## src/rtl/jno_pkg.sv

```systemverilog
// rtl/jno_pkg.sv - shared types and constants for the JNO sequencer
//
// Purpose: FSM state encoding, the JNO opcode value, default phase lengths
//          and a small integer max helper used for counter sizing.
// Ports:   none (package)
package jno_pkg;

  typedef enum logic [1:0] {
    ST_IDLE   = 2'd0,
    ST_CHECK  = 2'd1,
    ST_OPEN   = 2'd2,
    ST_SETTLE = 2'd3
  } state_t;

  localparam logic [1:0] OP_JNO = 2'b01;

  localparam int DEF_CHECK_CYCLES = 8;
  localparam int DEF_OPEN_CYCLES  = 4;

  function automatic int max_int(input int a, input int b);
    return (a > b) ? a : b;
  endfunction

endpackage

```

## src/rtl/phase_timer.sv

```systemverilog
// rtl/phase_timer.sv - loadable down-counter that flags the last cycle of a phase
//
// Purpose: counts the cycles of one phase; loaded with the phase length on
//          the edge that enters the phase, then decrements every clock.
// Ports:
//   clk    in  clock
//   reset  in  synchronous active-high reset
//   load   in  load the counter with `count` on this edge
//   count  in  W  phase length to load (>= 1)
//   expire out high during the final cycle of the loaded phase
module phase_timer #(
  parameter int W = 4
) (
  input  logic         clk,
  input  logic         reset,
  input  logic         load,
  input  logic [W-1:0] count,
  output logic         expire
);

  logic [W-1:0] r_cnt;

  always_ff @(posedge clk) begin
    if (reset) begin
      r_cnt <= '0;
    end else if (load) begin
      r_cnt <= count;
    end else if (r_cnt != '0) begin
      r_cnt <= r_cnt - 1'b1;
    end
  end

  // A value of 1 means this is the last cycle of the phase; the counter
  // parks at 0 while idle so it never raises a stray expire.
  assign expire = (r_cnt == W'(1));

endmodule

```

## src/rtl/jno_sequencer.sv

```systemverilog
// rtl/jno_sequencer.sv - cycle-counted controller for the jump-if-no-overflow path
//
// Purpose: accepts one decoded instruction at a time. Non-JNO opcodes bump the
//          PC and complete the next cycle; a JNO runs CHECK, OPEN and SETTLE
//          phases, then loads the PC with the target (no overflow) or PC+1.
// Ports:
//   clk            in   clock
//   reset          in   synchronous active-high reset
//   instr_valid    in   decode presents an instruction
//   instr_ready    out  block can accept (IDLE only)
//   instruct       in   2     opcode, 2'b01 = JNO
//   target         in   PC_W  jump destination, captured on accept
//   sta            in   overflow status, captured on accept
//   enable         out  high for the whole CHECK phase
//   enable_status  out  high in CHECK when captured status is clear
//   openpulse      out  high in OPEN when captured status is clear
//   done           out  one-cycle completion pulse
//   taken          out  jump performed, valid with done
//   pc             out  PC_W  current program counter
module jno_sequencer
  import jno_pkg::*;
#(
  parameter int CHECK_CYCLES = DEF_CHECK_CYCLES,
  parameter int OPEN_CYCLES  = DEF_OPEN_CYCLES,
  parameter int PC_W         = 8
) (
  input  logic            clk,
  input  logic            reset,
  input  logic            instr_valid,
  output logic            instr_ready,
  input  logic [1:0]      instruct,
  input  logic [PC_W-1:0] target,
  input  logic            sta,
  output logic            enable,
  output logic            enable_status,
  output logic            openpulse,
  output logic            done,
  output logic            taken,
  output logic [PC_W-1:0] pc
);

  localparam int CNT_W = $clog2(max_int(CHECK_CYCLES, OPEN_CYCLES) + 1);

  state_t            r_state;
  state_t            w_next;
  logic [PC_W-1:0]   r_pc;
  logic [PC_W-1:0]   r_tgt_q;
  logic              r_sta_q;
  logic              r_nj_done;
  logic              w_accept;
  logic              w_is_jno;
  logic              w_load;
  logic [CNT_W-1:0]  w_load_val;
  logic              w_expire;

  assign w_accept = instr_valid && (r_state == ST_IDLE);
  assign w_is_jno = (instruct == OP_JNO);

  phase_timer #(.W(CNT_W)) u_timer (
    .clk    (clk),
    .reset  (reset),
    .load   (w_load),
    .count  (w_load_val),
    .expire (w_expire)
  );

  always_comb begin
    w_next     = r_state;
    w_load     = 1'b0;
    w_load_val = '0;
    case (r_state)
      ST_IDLE: begin
        if (w_accept && w_is_jno) begin
          w_next     = ST_CHECK;
          w_load     = 1'b1;
          w_load_val = CNT_W'(CHECK_CYCLES);
        end
      end
      ST_CHECK: begin
        // The same timer is reloaded for OPEN on the CHECK expiry edge.
        if (w_expire) begin
          w_next     = ST_OPEN;
          w_load     = 1'b1;
          w_load_val = CNT_W'(OPEN_CYCLES);
        end
      end
      ST_OPEN: begin
        if (w_expire) begin
          w_next = ST_SETTLE;
        end
      end
      ST_SETTLE: w_next = ST_IDLE;
      default:   w_next = ST_IDLE;
    endcase
  end

  always_ff @(posedge clk) begin
    if (reset) begin
      r_state   <= ST_IDLE;
      r_pc      <= '0;
      r_tgt_q   <= '0;
      r_sta_q   <= 1'b0;
      r_nj_done <= 1'b0;
    end else begin
      r_state   <= w_next;
      r_nj_done <= w_accept && !w_is_jno;
      if (w_accept && w_is_jno) begin
        r_tgt_q <= target;
        r_sta_q <= sta;
      end
      if (w_accept && !w_is_jno) begin
        r_pc <= r_pc + PC_W'(1);
      end
      // PC is written on entry to SETTLE so it is already final alongside done.
      if ((r_state == ST_OPEN) && w_expire) begin
        r_pc <= r_sta_q ? (r_pc + PC_W'(1)) : r_tgt_q;
      end
    end
  end

  assign instr_ready   = (r_state == ST_IDLE);
  assign enable        = (r_state == ST_CHECK);
  assign enable_status = (r_state == ST_CHECK) && !r_sta_q;
  assign openpulse     = (r_state == ST_OPEN) && !r_sta_q;
  assign done          = (r_state == ST_SETTLE) || r_nj_done;
  assign taken         = (r_state == ST_SETTLE) && !r_sta_q;
  assign pc            = r_pc;

endmodule
```

## config.mk

```make
export PLATFORM = asap7
export DESIGN_NAME = jno_sequencer
export DESIGN_NICKNAME = d
export VERILOG_FILES = /design/src/rtl/jno_pkg.sv /design/src/rtl/phase_timer.sv /design/src/rtl/jno_sequencer.sv
export SDC_FILE = /design/constraint.sdc
export NUM_CORES = 1
export LEC_CHECK = 0
export BUFFER_PORTS_ARGS = -buffer_cell BUFx4_ASAP7_75t_R
export CAP_MARGIN = 20
export CORE_MARGIN = 1
export CORE_UTILIZATION = 55
export CORNER = WC
export DETAILED_ROUTE_END_ITERATION = 12
export PLACE_DENSITY = 0.8
export SLEW_MARGIN = 10
export SYNTH_ARGS = -nofsm -noshare
export SYNTH_HDL_FRONTEND = slang
export SYNTH_SLANG_ARGS = --single-unit
```

## constraint.sdc

```tcl
# times in ps, capacitances in fF
create_clock -name clk -period 670 [get_ports clk]
set_input_delay 33.5 -clock clk [delete_from_list [all_inputs] [get_ports clk]]
set_output_delay 33.5 -clock clk [all_outputs]
set_load 3 [all_outputs]
```

==> impl_metrics.toml, run 1 <==
[synth]
synth-warning-count = 1
synth.distinct_cells = 31
syn_area_um2 = 19.7
yosys_most_used_dff = "DFFHQNx1"
async_reset_ff_share_pct = 0
synth_cells = 160
synth.net_count = 174
ys_seq_area_share_pct = 35.5
avgSynthCellArea_um2 = 0.123
ys_seq_elements = 24

[routing]
wl_m4_um = 22
drc_errors = 0
drt.antenna.violating_nets = 0
drtIter0Drc = 30
drt-total-wl_um = 342
drtPass1Iterations = 3
top_layer = "M5"
routedWlPerCell_um = 1.60
vias = 1377
m3RoutedLength_um = 165
m2Wirelength_um = 141
drt-vias-per-instance = 6.43

[critical_path]
path_cells = "AND3x1 > NAND2x1 > OA211x2 > NOR2x1"
path_class = "reg2reg"
path_buf_inv = 0
critPathTopFamily = "simple AND/OR/NAND/NOR gates"
worstPathRequired_ps = 728
endpoint_kind = "flop"
path_depth = 4
reg2reg_depth = 4
worstPathArrival_ps = 507
slowest_delay_ps = 135
cp_slowest_cell = "DFFHQNx1"
start_kind = "flop"
crit_fanout = 22

[clock_tree]
cts_buffer_depth = 2
post-cts-setup-buffers = 0
cts.reportedPaths.clkPinSlew_ps = 64
cts_tree = "done"
root_buffer = "BUFx2"
cts_hold_buf = 1
cts-htree-levels = 1
insertion_delay_ps = 73
cts_resized = 0
clock-sinks = 24
cts_buffers = 3

[final_layout]
nNetsFinal = 187
mostFrequentLayoutCells = "BUFx4, DFFHQNx1, INVx1, OA211x2, AO21x1"
layout_commonest_cell = "BUFx4"
layout-drive-gt1-share_pct = 39.5
area_growth_pct = 13.5
antennaDiodeCount = 0
post-route-util_pct = 66.5

[placed_design]
dp_hpwl_um = 260
place_congestion = 0.475
numPortBuffers = 27

[floorplan]
die_area_um2 = 63.8
die_w_um = 7.99
rows = 21
fp.dieH_um = 7.99
num_io_pins = 28
start_util_pct = 58.6
core-area_um2 = 33.7

[timing]
max_clock_freq_mhz = 2230
rsz0062_at_grt = "false"
worst_slew_pin_slew_ps = 252
hold_viol_final = 0
drv_slew = 0
setup_viol = 0
setup_tns_ps = 0
period_share_pct = 67.0
max_slew_margin_pct = 21.2
clock_skew_ps = 7.14
fin_crit_ps = 449

[outcome]
outcome = "completed"

[grt]
overflow = 0
grt_max_degree = 23
grt_util_all_layers_pct = 6.76
grt_pass1_vias = 1346
grt_pass1_wl_um = 580

[worst_hold_path]
min_path_cells = 2
hp-class = "in2reg"

[power]
leakagePower_nw = 306
power_per_cell_area_mw_per_mm2 = 3780
peakVddDrop_mv = 1.07

[flow_run]
drv_cap = 0
## kinds of logic (layout without fill, tap and decap cells)
family                    count (synthesis)  after routing  share of synthesized area, %
buffers and inverters                    40             52                          13.6
DFF                                      24             24                          35.5
AOI/OAI and AO/OA                        48             48                          27.3
and+or+nand+nor                          45             45                          21.1
xor gates and xnor gates                  3              3                          2.44
## routing by layer
layer  up-vias  global-route usage [%]
M1         567                       -
M2         726                    16.1
M3          64                    12.8
M4          20                    1.90
M5           0                    2.26
M6           0                       0
M7           -                       0
## final cells by class
type | count | area, µm²
fillers | 186 | 11.3
well taps | 42 | 1.22
flip-flops and latches | 24 | 7.00
inverters | 20 | 0.948
clock buffers | 4 | 0.335
repair buffers | 28 | 2.83
multi-input cells | 96 | 10.0
## path summary, 6_finish.rpt
kind	start	end	slack [ps]
max reg2reg	r_state[1]$_SDFFE_PP0P_	r_state[0]$_SDFFE_PP0P_	221
min	target[6]	r_tgt_q[6]$_SDFFE_PP0P_	9
min reg2reg	pc[7]$_SDFFE_PP0P_	pc[7]$_SDFFE_PP0P_	105
max	r_state[1]$_SDFFE_PP0P_	r_state[0]$_SDFFE_PP0P_	221
## flip-flops by register name, indices dropped and copies added, names as in the netlist
register / count
u_timer.r_cnt: 4
r_nj_done: 1
r_tgt_q: 8
pc: 8
r_state: 2
r_sta_q: 1
## stage by stage
stage                     hold WS [ps]  setup slack [ps]  instances  instance area [µm²]  total power, mW
final                             9.14               221        214                 22.4           0.0846
after floorplan                   63.0               285        160                 19.7           0.0661
after global routing              4.63               205        214                 22.4           0.0868
after CTS                         9.13               222        214                 22.4           0.0847
after detailed placement          81.5               228        209                 22.0           0.0700
after global placement            80.8               236        209                 22.0           0.0695
## cell usage after synthesis, types with 2 or more instances
cell / number / area (µm²)
AND2x2: 6 / 0.525
OAI21x1: 4 / 0.467
OR4x1: 2 / 0.204
OAI22x1: 2 / 0.292
OA21x2: 4 / 0.408
DFFHQNx1: 24 / 7.00
OR3x1: 4 / 0.350
AND4x1: 2 / 0.204
AO221x1: 2 / 0.292
OR2x2: 3 / 0.262
AND3x1: 5 / 0.437
NOR2x1: 9 / 0.787
OA211x2: 14 / 1.63
NAND2x1: 10 / 0.875
AOI21x1: 2 / 0.233
AO21x1: 13 / 1.14
INVx1: 18 / 0.787
XNOR2x2: 3 / 0.481
BUFx2: 17 / 1.24
AO32x1: 5 / 0.583
## power breakdown
part	internal (mW)	total (mW)	switching, mW
clock network	0.00573	0.0157	0.00998
registers	0.0381	0.0422	0.00403
logic	0.0146	0.0267	0.0119
No activity file was read; power rests on OpenSTA's default activity.
==> run 2: changes to the inputs <==
- ABC_AREA: unset -> 1
- CORE_UTILIZATION: 55 -> 51
- PLACE_DENSITY: 0.8 -> 0.77
- clock period: 670 -> 384 ps (I/O delays scaled with it)
==> impl_metrics.toml, run 2 <==
[final_layout]
layout-drive-gt1-share_pct = 41.3
mostFrequentLayoutCells = "BUFx4, NAND2x1, DFFHQNx1, INVx1, NOR2x1"
finalNonFillerCells = 254
layout_commonest_cell = "BUFx4"
area_growth_pct = 16.1
antennaDiodeCount = 0
fin_area_um2 = 26.0
nNetsFinal = 221

[synth]
synth.distinct_cells = 28
synthTopCellsByCount = "DFFHQNx1, NAND2x1, INVx1"
yosys_most_used_dff = "DFFHQNx1"
ys_seq_elements = 24
ys_seq_area_share_pct = 31.3
synth_top_area_share_pct = 31.3
synth_cells = 173
synth.area.top_cells = "DFFHQNx1, NAND2x1, NOR2x1, BUFx6f, OA211x2"
synth.net_count = 187
syn_area_um2 = 22.4
yosys.cell_count.top_type = "DFFHQNx1"
yosysTopAreaCell = "DFFHQNx1"
async_reset_ff_share_pct = 0
avgSynthCellArea_um2 = 0.129
synth-warning-count = 1

[grt]
grt_pass1_vias = 1429
grt_max_degree = 22
grt_pass1_wl_um = 632
overflow = 0
grt_util_all_layers_pct = 6.41

[routing]
drtPass1Iterations = 2
drc_errors = 0
vias = 1432
drt-vias-per-instance = 5.64
drtIter0Drc = 27
drt.antenna.violating_nets = 0
routedWlPerCell_um = 1.45
drt-total-wl_um = 369

[floorplan]
num_io_pins = 28
die_w_um = 8.63
rows = 24
start_util_pct = 52.5
core-area_um2 = 42.7
die_area_um2 = 74.4
fp.dieH_um = 8.63

[timing]
max_slew_margin_pct = 66.7
holdWs_ps = 4.86
hold_viol_final = 0
clock_skew_ps = 6.58
period_share_pct = 96.4
fin_crit_ps = 370
setup_tns_ps = 0
drv_slew = 0
worst_slew_pin_slew_ps = 107
max_clock_freq_mhz = 2700
setup_viol = 0
rsz0062_at_grt = "false"

[flow_run]
drv_cap = 0

[placed_design]
place_congestion = 0.480
numPortBuffers = 27
dp_hpwl_um = 300
place_inst = 240
placed_area_um2 = 24.9

[critical_path]
start_kind = "flop"
path_class = "reg2reg"
endpoint_kind = "flop"
worstPathRequired_ps = 437
crit_fanout = 5
worstPathArrival_ps = 423

[clock_tree]
cts.reportedPaths.clkPinSlew_ps = 64
cts_buffers = 3
root_buffer = "BUFx2"
insertion_delay_ps = 73
clock-sinks = 24
cts-htree-levels = 1
cts_buffer_depth = 2
post-cts-setup-buffers = 0
cts_tree = "done"

[power]
peakVddDrop_mv = 1.62
design_power_total_mw = 0.168
leakagePower_nw = 340
power_per_cell_area_mw_per_mm2 = 6460

[outcome]
outcome = "completed"

[worst_hold_path]
hp-class = "in2reg"
## run 2: cell types whose count changed after synthesis, sizes merged, moves of 5 or more
cell,change
AO32,-5
BUF,-6
AOI21,+5
OA211,-6
NOR2,+14
NAND2,+17
## run 2: where the power goes
part / internal [mW] / switching, mW / total [mW]
Clock: 0.0100 / 0.0177 / 0.0277
Sequential: 0.0685 / 0.00687 / 0.0754
Combinational: 0.0302 / 0.0342 / 0.0647
## run 2: worst paths after layout
path	from	to	slack (ps)	depth (start not counted)
worst max-delay path	u_timer.r_cnt[2]$_SDFFE_PP0P_	pc[5]$_SDFFE_PP0P_	14	7
worst max register to register	u_timer.r_cnt[2]$_SDFFE_PP0P_	pc[5]$_SDFFE_PP0P_	14	7
worst min-delay path	target[7]	r_tgt_q[7]$_SDFFE_PP0P_	5	3
worst min register to register	r_tgt_q[7]$_SDFFE_PP0P_	r_tgt_q[7]$_SDFFE_PP0P_	105	2
## run 2: area by class of cell
class | count | area (µm²)
Clock buffer | 4 | 0.335
Fill cell | 232 | 16.7
Inverter | 23 | 1.17
Multi-Input combinational cell | 112 | 12.1
Sequential cell | 24 | 7.01
Tap cell | 48 | 1.40
Timing Repair Buffer | 43 | 4.02
## run 2: worst max-delay path, cell delays in order (launching register included)
cell and delay, ps:
DFFHQNx1 115, NAND2x2 40, INVx1 32, NAND2x2 38, OAI22x1 50, NAND2x1 32, OAI21x1 24, NOR2x2 17
## run 2: metrics by stage
| step | worst slack, ps | utilization, % |
|---|---|---|
| 4_1_cts | 6.93 | 60.9 |
| 2_1_floorplan | 20.3 | - |
| 3_5_place_dp | 18.6 | 58.4 |
| 3_3_place_gp | 32.5 | 58.4 |
| 6_report | 13.9 | 60.9 |
| 5_1_grt | 0.236 | 60.9 |
## run 2: logic make-up (layout without fill, tap and decap cells)
family / Yosys count / in the layout / synth area share [%]
buf+inv: 37 / 70 / 14.9
flops: 24 / 24 / 31.3
xor+xnor: 4 / 4 / 2.86
compound gates: 39 / 39 / 18.7
simple gates: 69 / 69 / 32.3
## run 2: what timing repair did
action                                  CTS  global route
hold buffers                             10             0
endpoints found under the hold margin    15             0
endpoints found under the setup margin    0             2
resized for setup                         0             1
## run 2: routing by layer
| metal | share of wire (%) | track usage, % | routed length [µm] | vias up |
|---|---|---|---|---|
| M7 | 0 | 0 | 0 | - |
| M6 | 0 | 0 | 0 | 0 |
| M5 | 4.3 | 2.05 | 16 | 0 |
| M4 | 5.7 | 1.85 | 21 | 18 |
| M3 | 51 | 13.0 | 188 | 63 |
| M2 | 38 | 14.1 | 142 | 741 |
| M1 | - | - | - | 610 |
==> run 3: changes to the inputs <==
- BUFFER_PORTS_ARGS: -buffer_cell BUFx4_ASAP7_75t_R -> -buffer_cell BUFx3_ASAP7_75t_R
- GPL_TIMING_DRIVEN: unset -> 0
==> impl_metrics.toml, run 3 (synthesis gave the netlist of run 2 again) <==
[timing]
fin_crit_ps = 367
max_slew_margin_pct = 67.8
rsz0062_at_grt = "false"
holdWs_ps = 5.17
worst_slew_pin_slew_ps = 103
clock_skew_ps = 9.38
period_share_pct = 95.5
max_clock_freq_mhz = 2730
layout_setup_ws_ps = 17.3
setup_tns_ps = 0
hold_viol_final = 0
setup_viol = 0
drv_slew = 0

[critical_path]
path_cells = "INVx5 > NAND2x2 > NOR3x1 > NOR2x1 > BUFx6f > OA21x2 > NOR2x2"
start_kind = "flop"
critPathTopFamily = "flip-flops"
worstPathArrival_ps = 425
slowest_delay_ps = 138
path_buf_inv = 2
crit_fanout = 10
worstPathRequired_ps = 442
r2r_setup_slack_ps = 17
path_class = "reg2reg"
worstReg2RegStart = "r_state[1]$_SDFFE_PP0P_"
crit_start = "r_state[1]$_SDFFE_PP0P_"
cp_slowest_cell = "DFFHQNx2"
endpoint_kind = "flop"

[grt]
grt_util_all_layers_pct = 6.36
grt_pass1_wl_um = 616
grt_pass1_vias = 1427
overflow = 0
grt_max_degree = 15

[final_layout]
layout-drive-gt1-share_pct = 43.7
mostFrequentLayoutCells = "BUFx3, NAND2x1, DFFHQNx1, INVx1, NOR2x1"
area_growth_pct = 21.7
finalNonFillerCells = 263
nNetsFinal = 230
antennaDiodeCount = 0
post-route-util_pct = 63.8
layout_commonest_cell = "BUFx3"
fin_area_um2 = 27.3

[routing]
routedWlPerCell_um = 1.38
vias = 1447
drt-vias-per-instance = 5.50
drt.antenna.violating_nets = 0
drtIter0Drc = 12
drc_errors = 0
drt-total-wl_um = 362
drtPass1Iterations = 3

[clock_tree]
clock-sinks = 24
insertion_delay_ps = 77
cts_buffers = 3
cts.reportedPaths.clkPinSlew_ps = 65
cts_buffer_depth = 2
cts_tree = "done"
cts-htree-levels = 1
root_buffer = "BUFx2"

[placed_design]
numPortBuffers = 26
preCtsSetupSlack_ps = 5.42
place_inst = 247
dp_hpwl_um = 291
place_congestion = 0.487
placed_area_um2 = 26.1

[worst_hold_path]
hp-class = "in2reg"
hp-start = "instruct[1]"

[outcome]
outcome = "completed"

[floorplan]
die_w_um = 8.63
fp.dieH_um = 8.63
num_io_pins = 28
rows = 24
core-area_um2 = 42.7
start_util_pct = 52.5
die_area_um2 = 74.4

[power]
design_power_total_mw = 0.170
peakVddDrop_mv = 1.53
leakagePower_nw = 383
power_per_cell_area_mw_per_mm2 = 6230

[flow_run]
drv_cap = 0
[run 3: changes by cell type in the layout (fill, tap and decap cells not counted)]
cell / before / now
BUFx6f: 1 / 10
BUFx12f: 0 / 2
BUFx4: 27 / 0
INVx3: 0 / 1
BUFx3: 2 / 26
[run 3: cell type report]
type | instances | area [µm²]
plain buffers | 14 | 2.17
clock buffers | 3 | 0.219
clock inverters | 1 | 0.0729
fillers | 231 | 15.4
inverters | 23 | 1.17
multi-input cells | 112 | 12.1
flip-flops and latches | 24 | 7.01
well taps | 48 | 1.40
repair buffers | 38 | 3.15
[run 3: path summary, 6_finish.rpt]
path,endpoint,depth (start not counted)
hold / removal,r_nj_done$_SDFF_PP0_,4
hold reg to reg,pc[0]$_SDFFE_PP0P_,2
setup reg to reg,pc[5]$_SDFFE_PP0P_,7
setup / recovery,pc[5]$_SDFFE_PP0P_,7
[run 3: worst register-to-register path, stage by stage, from the launching register on]
cell,delay [ps]
DFFHQNx2,138
INVx5,32
NAND2x2,24
NOR3x1,26
NOR2x1,30
BUFx6f,40
OA21x2,45
NOR2x2,16
[run 3: timing repair]
item / 4_1_cts / 5_1_grt
hold buffers: 3 / 8
setup buffers: 0 / 1
gates cloned: 0 / 0
hold endpoints to repair: 8 / 8
gates resized for setup: 1 / 0
setup endpoints to repair: 1 / 1
[run 3: per-layer routing]
metal  track usage (%)  routed length (µm)  vias to the layer above  part of all wire, %
M1                   -                   -                      628                    -
M2                14.5                 157                      743                   43
M3                12.2                 169                       56                   47
M4                1.85                  19                       20                  5.2
M5                2.39                  16                        0                  4.4
M6                   0                   0                        0                    0
M7                   0                   0                        -                    0
[run 3: power by group]
part / switching (mW) / total (mW) / internal, mW / leakage [nW]
logic: 0.0346 / 0.0678 / 0.0329 / 315
clock network: 0.0188 / 0.0261 / 0.00730 / 3.89
registers: 0.00740 / 0.0760 / 0.0685 / 64.3
total: 0.0608 / 0.170 / 0.109 / 383
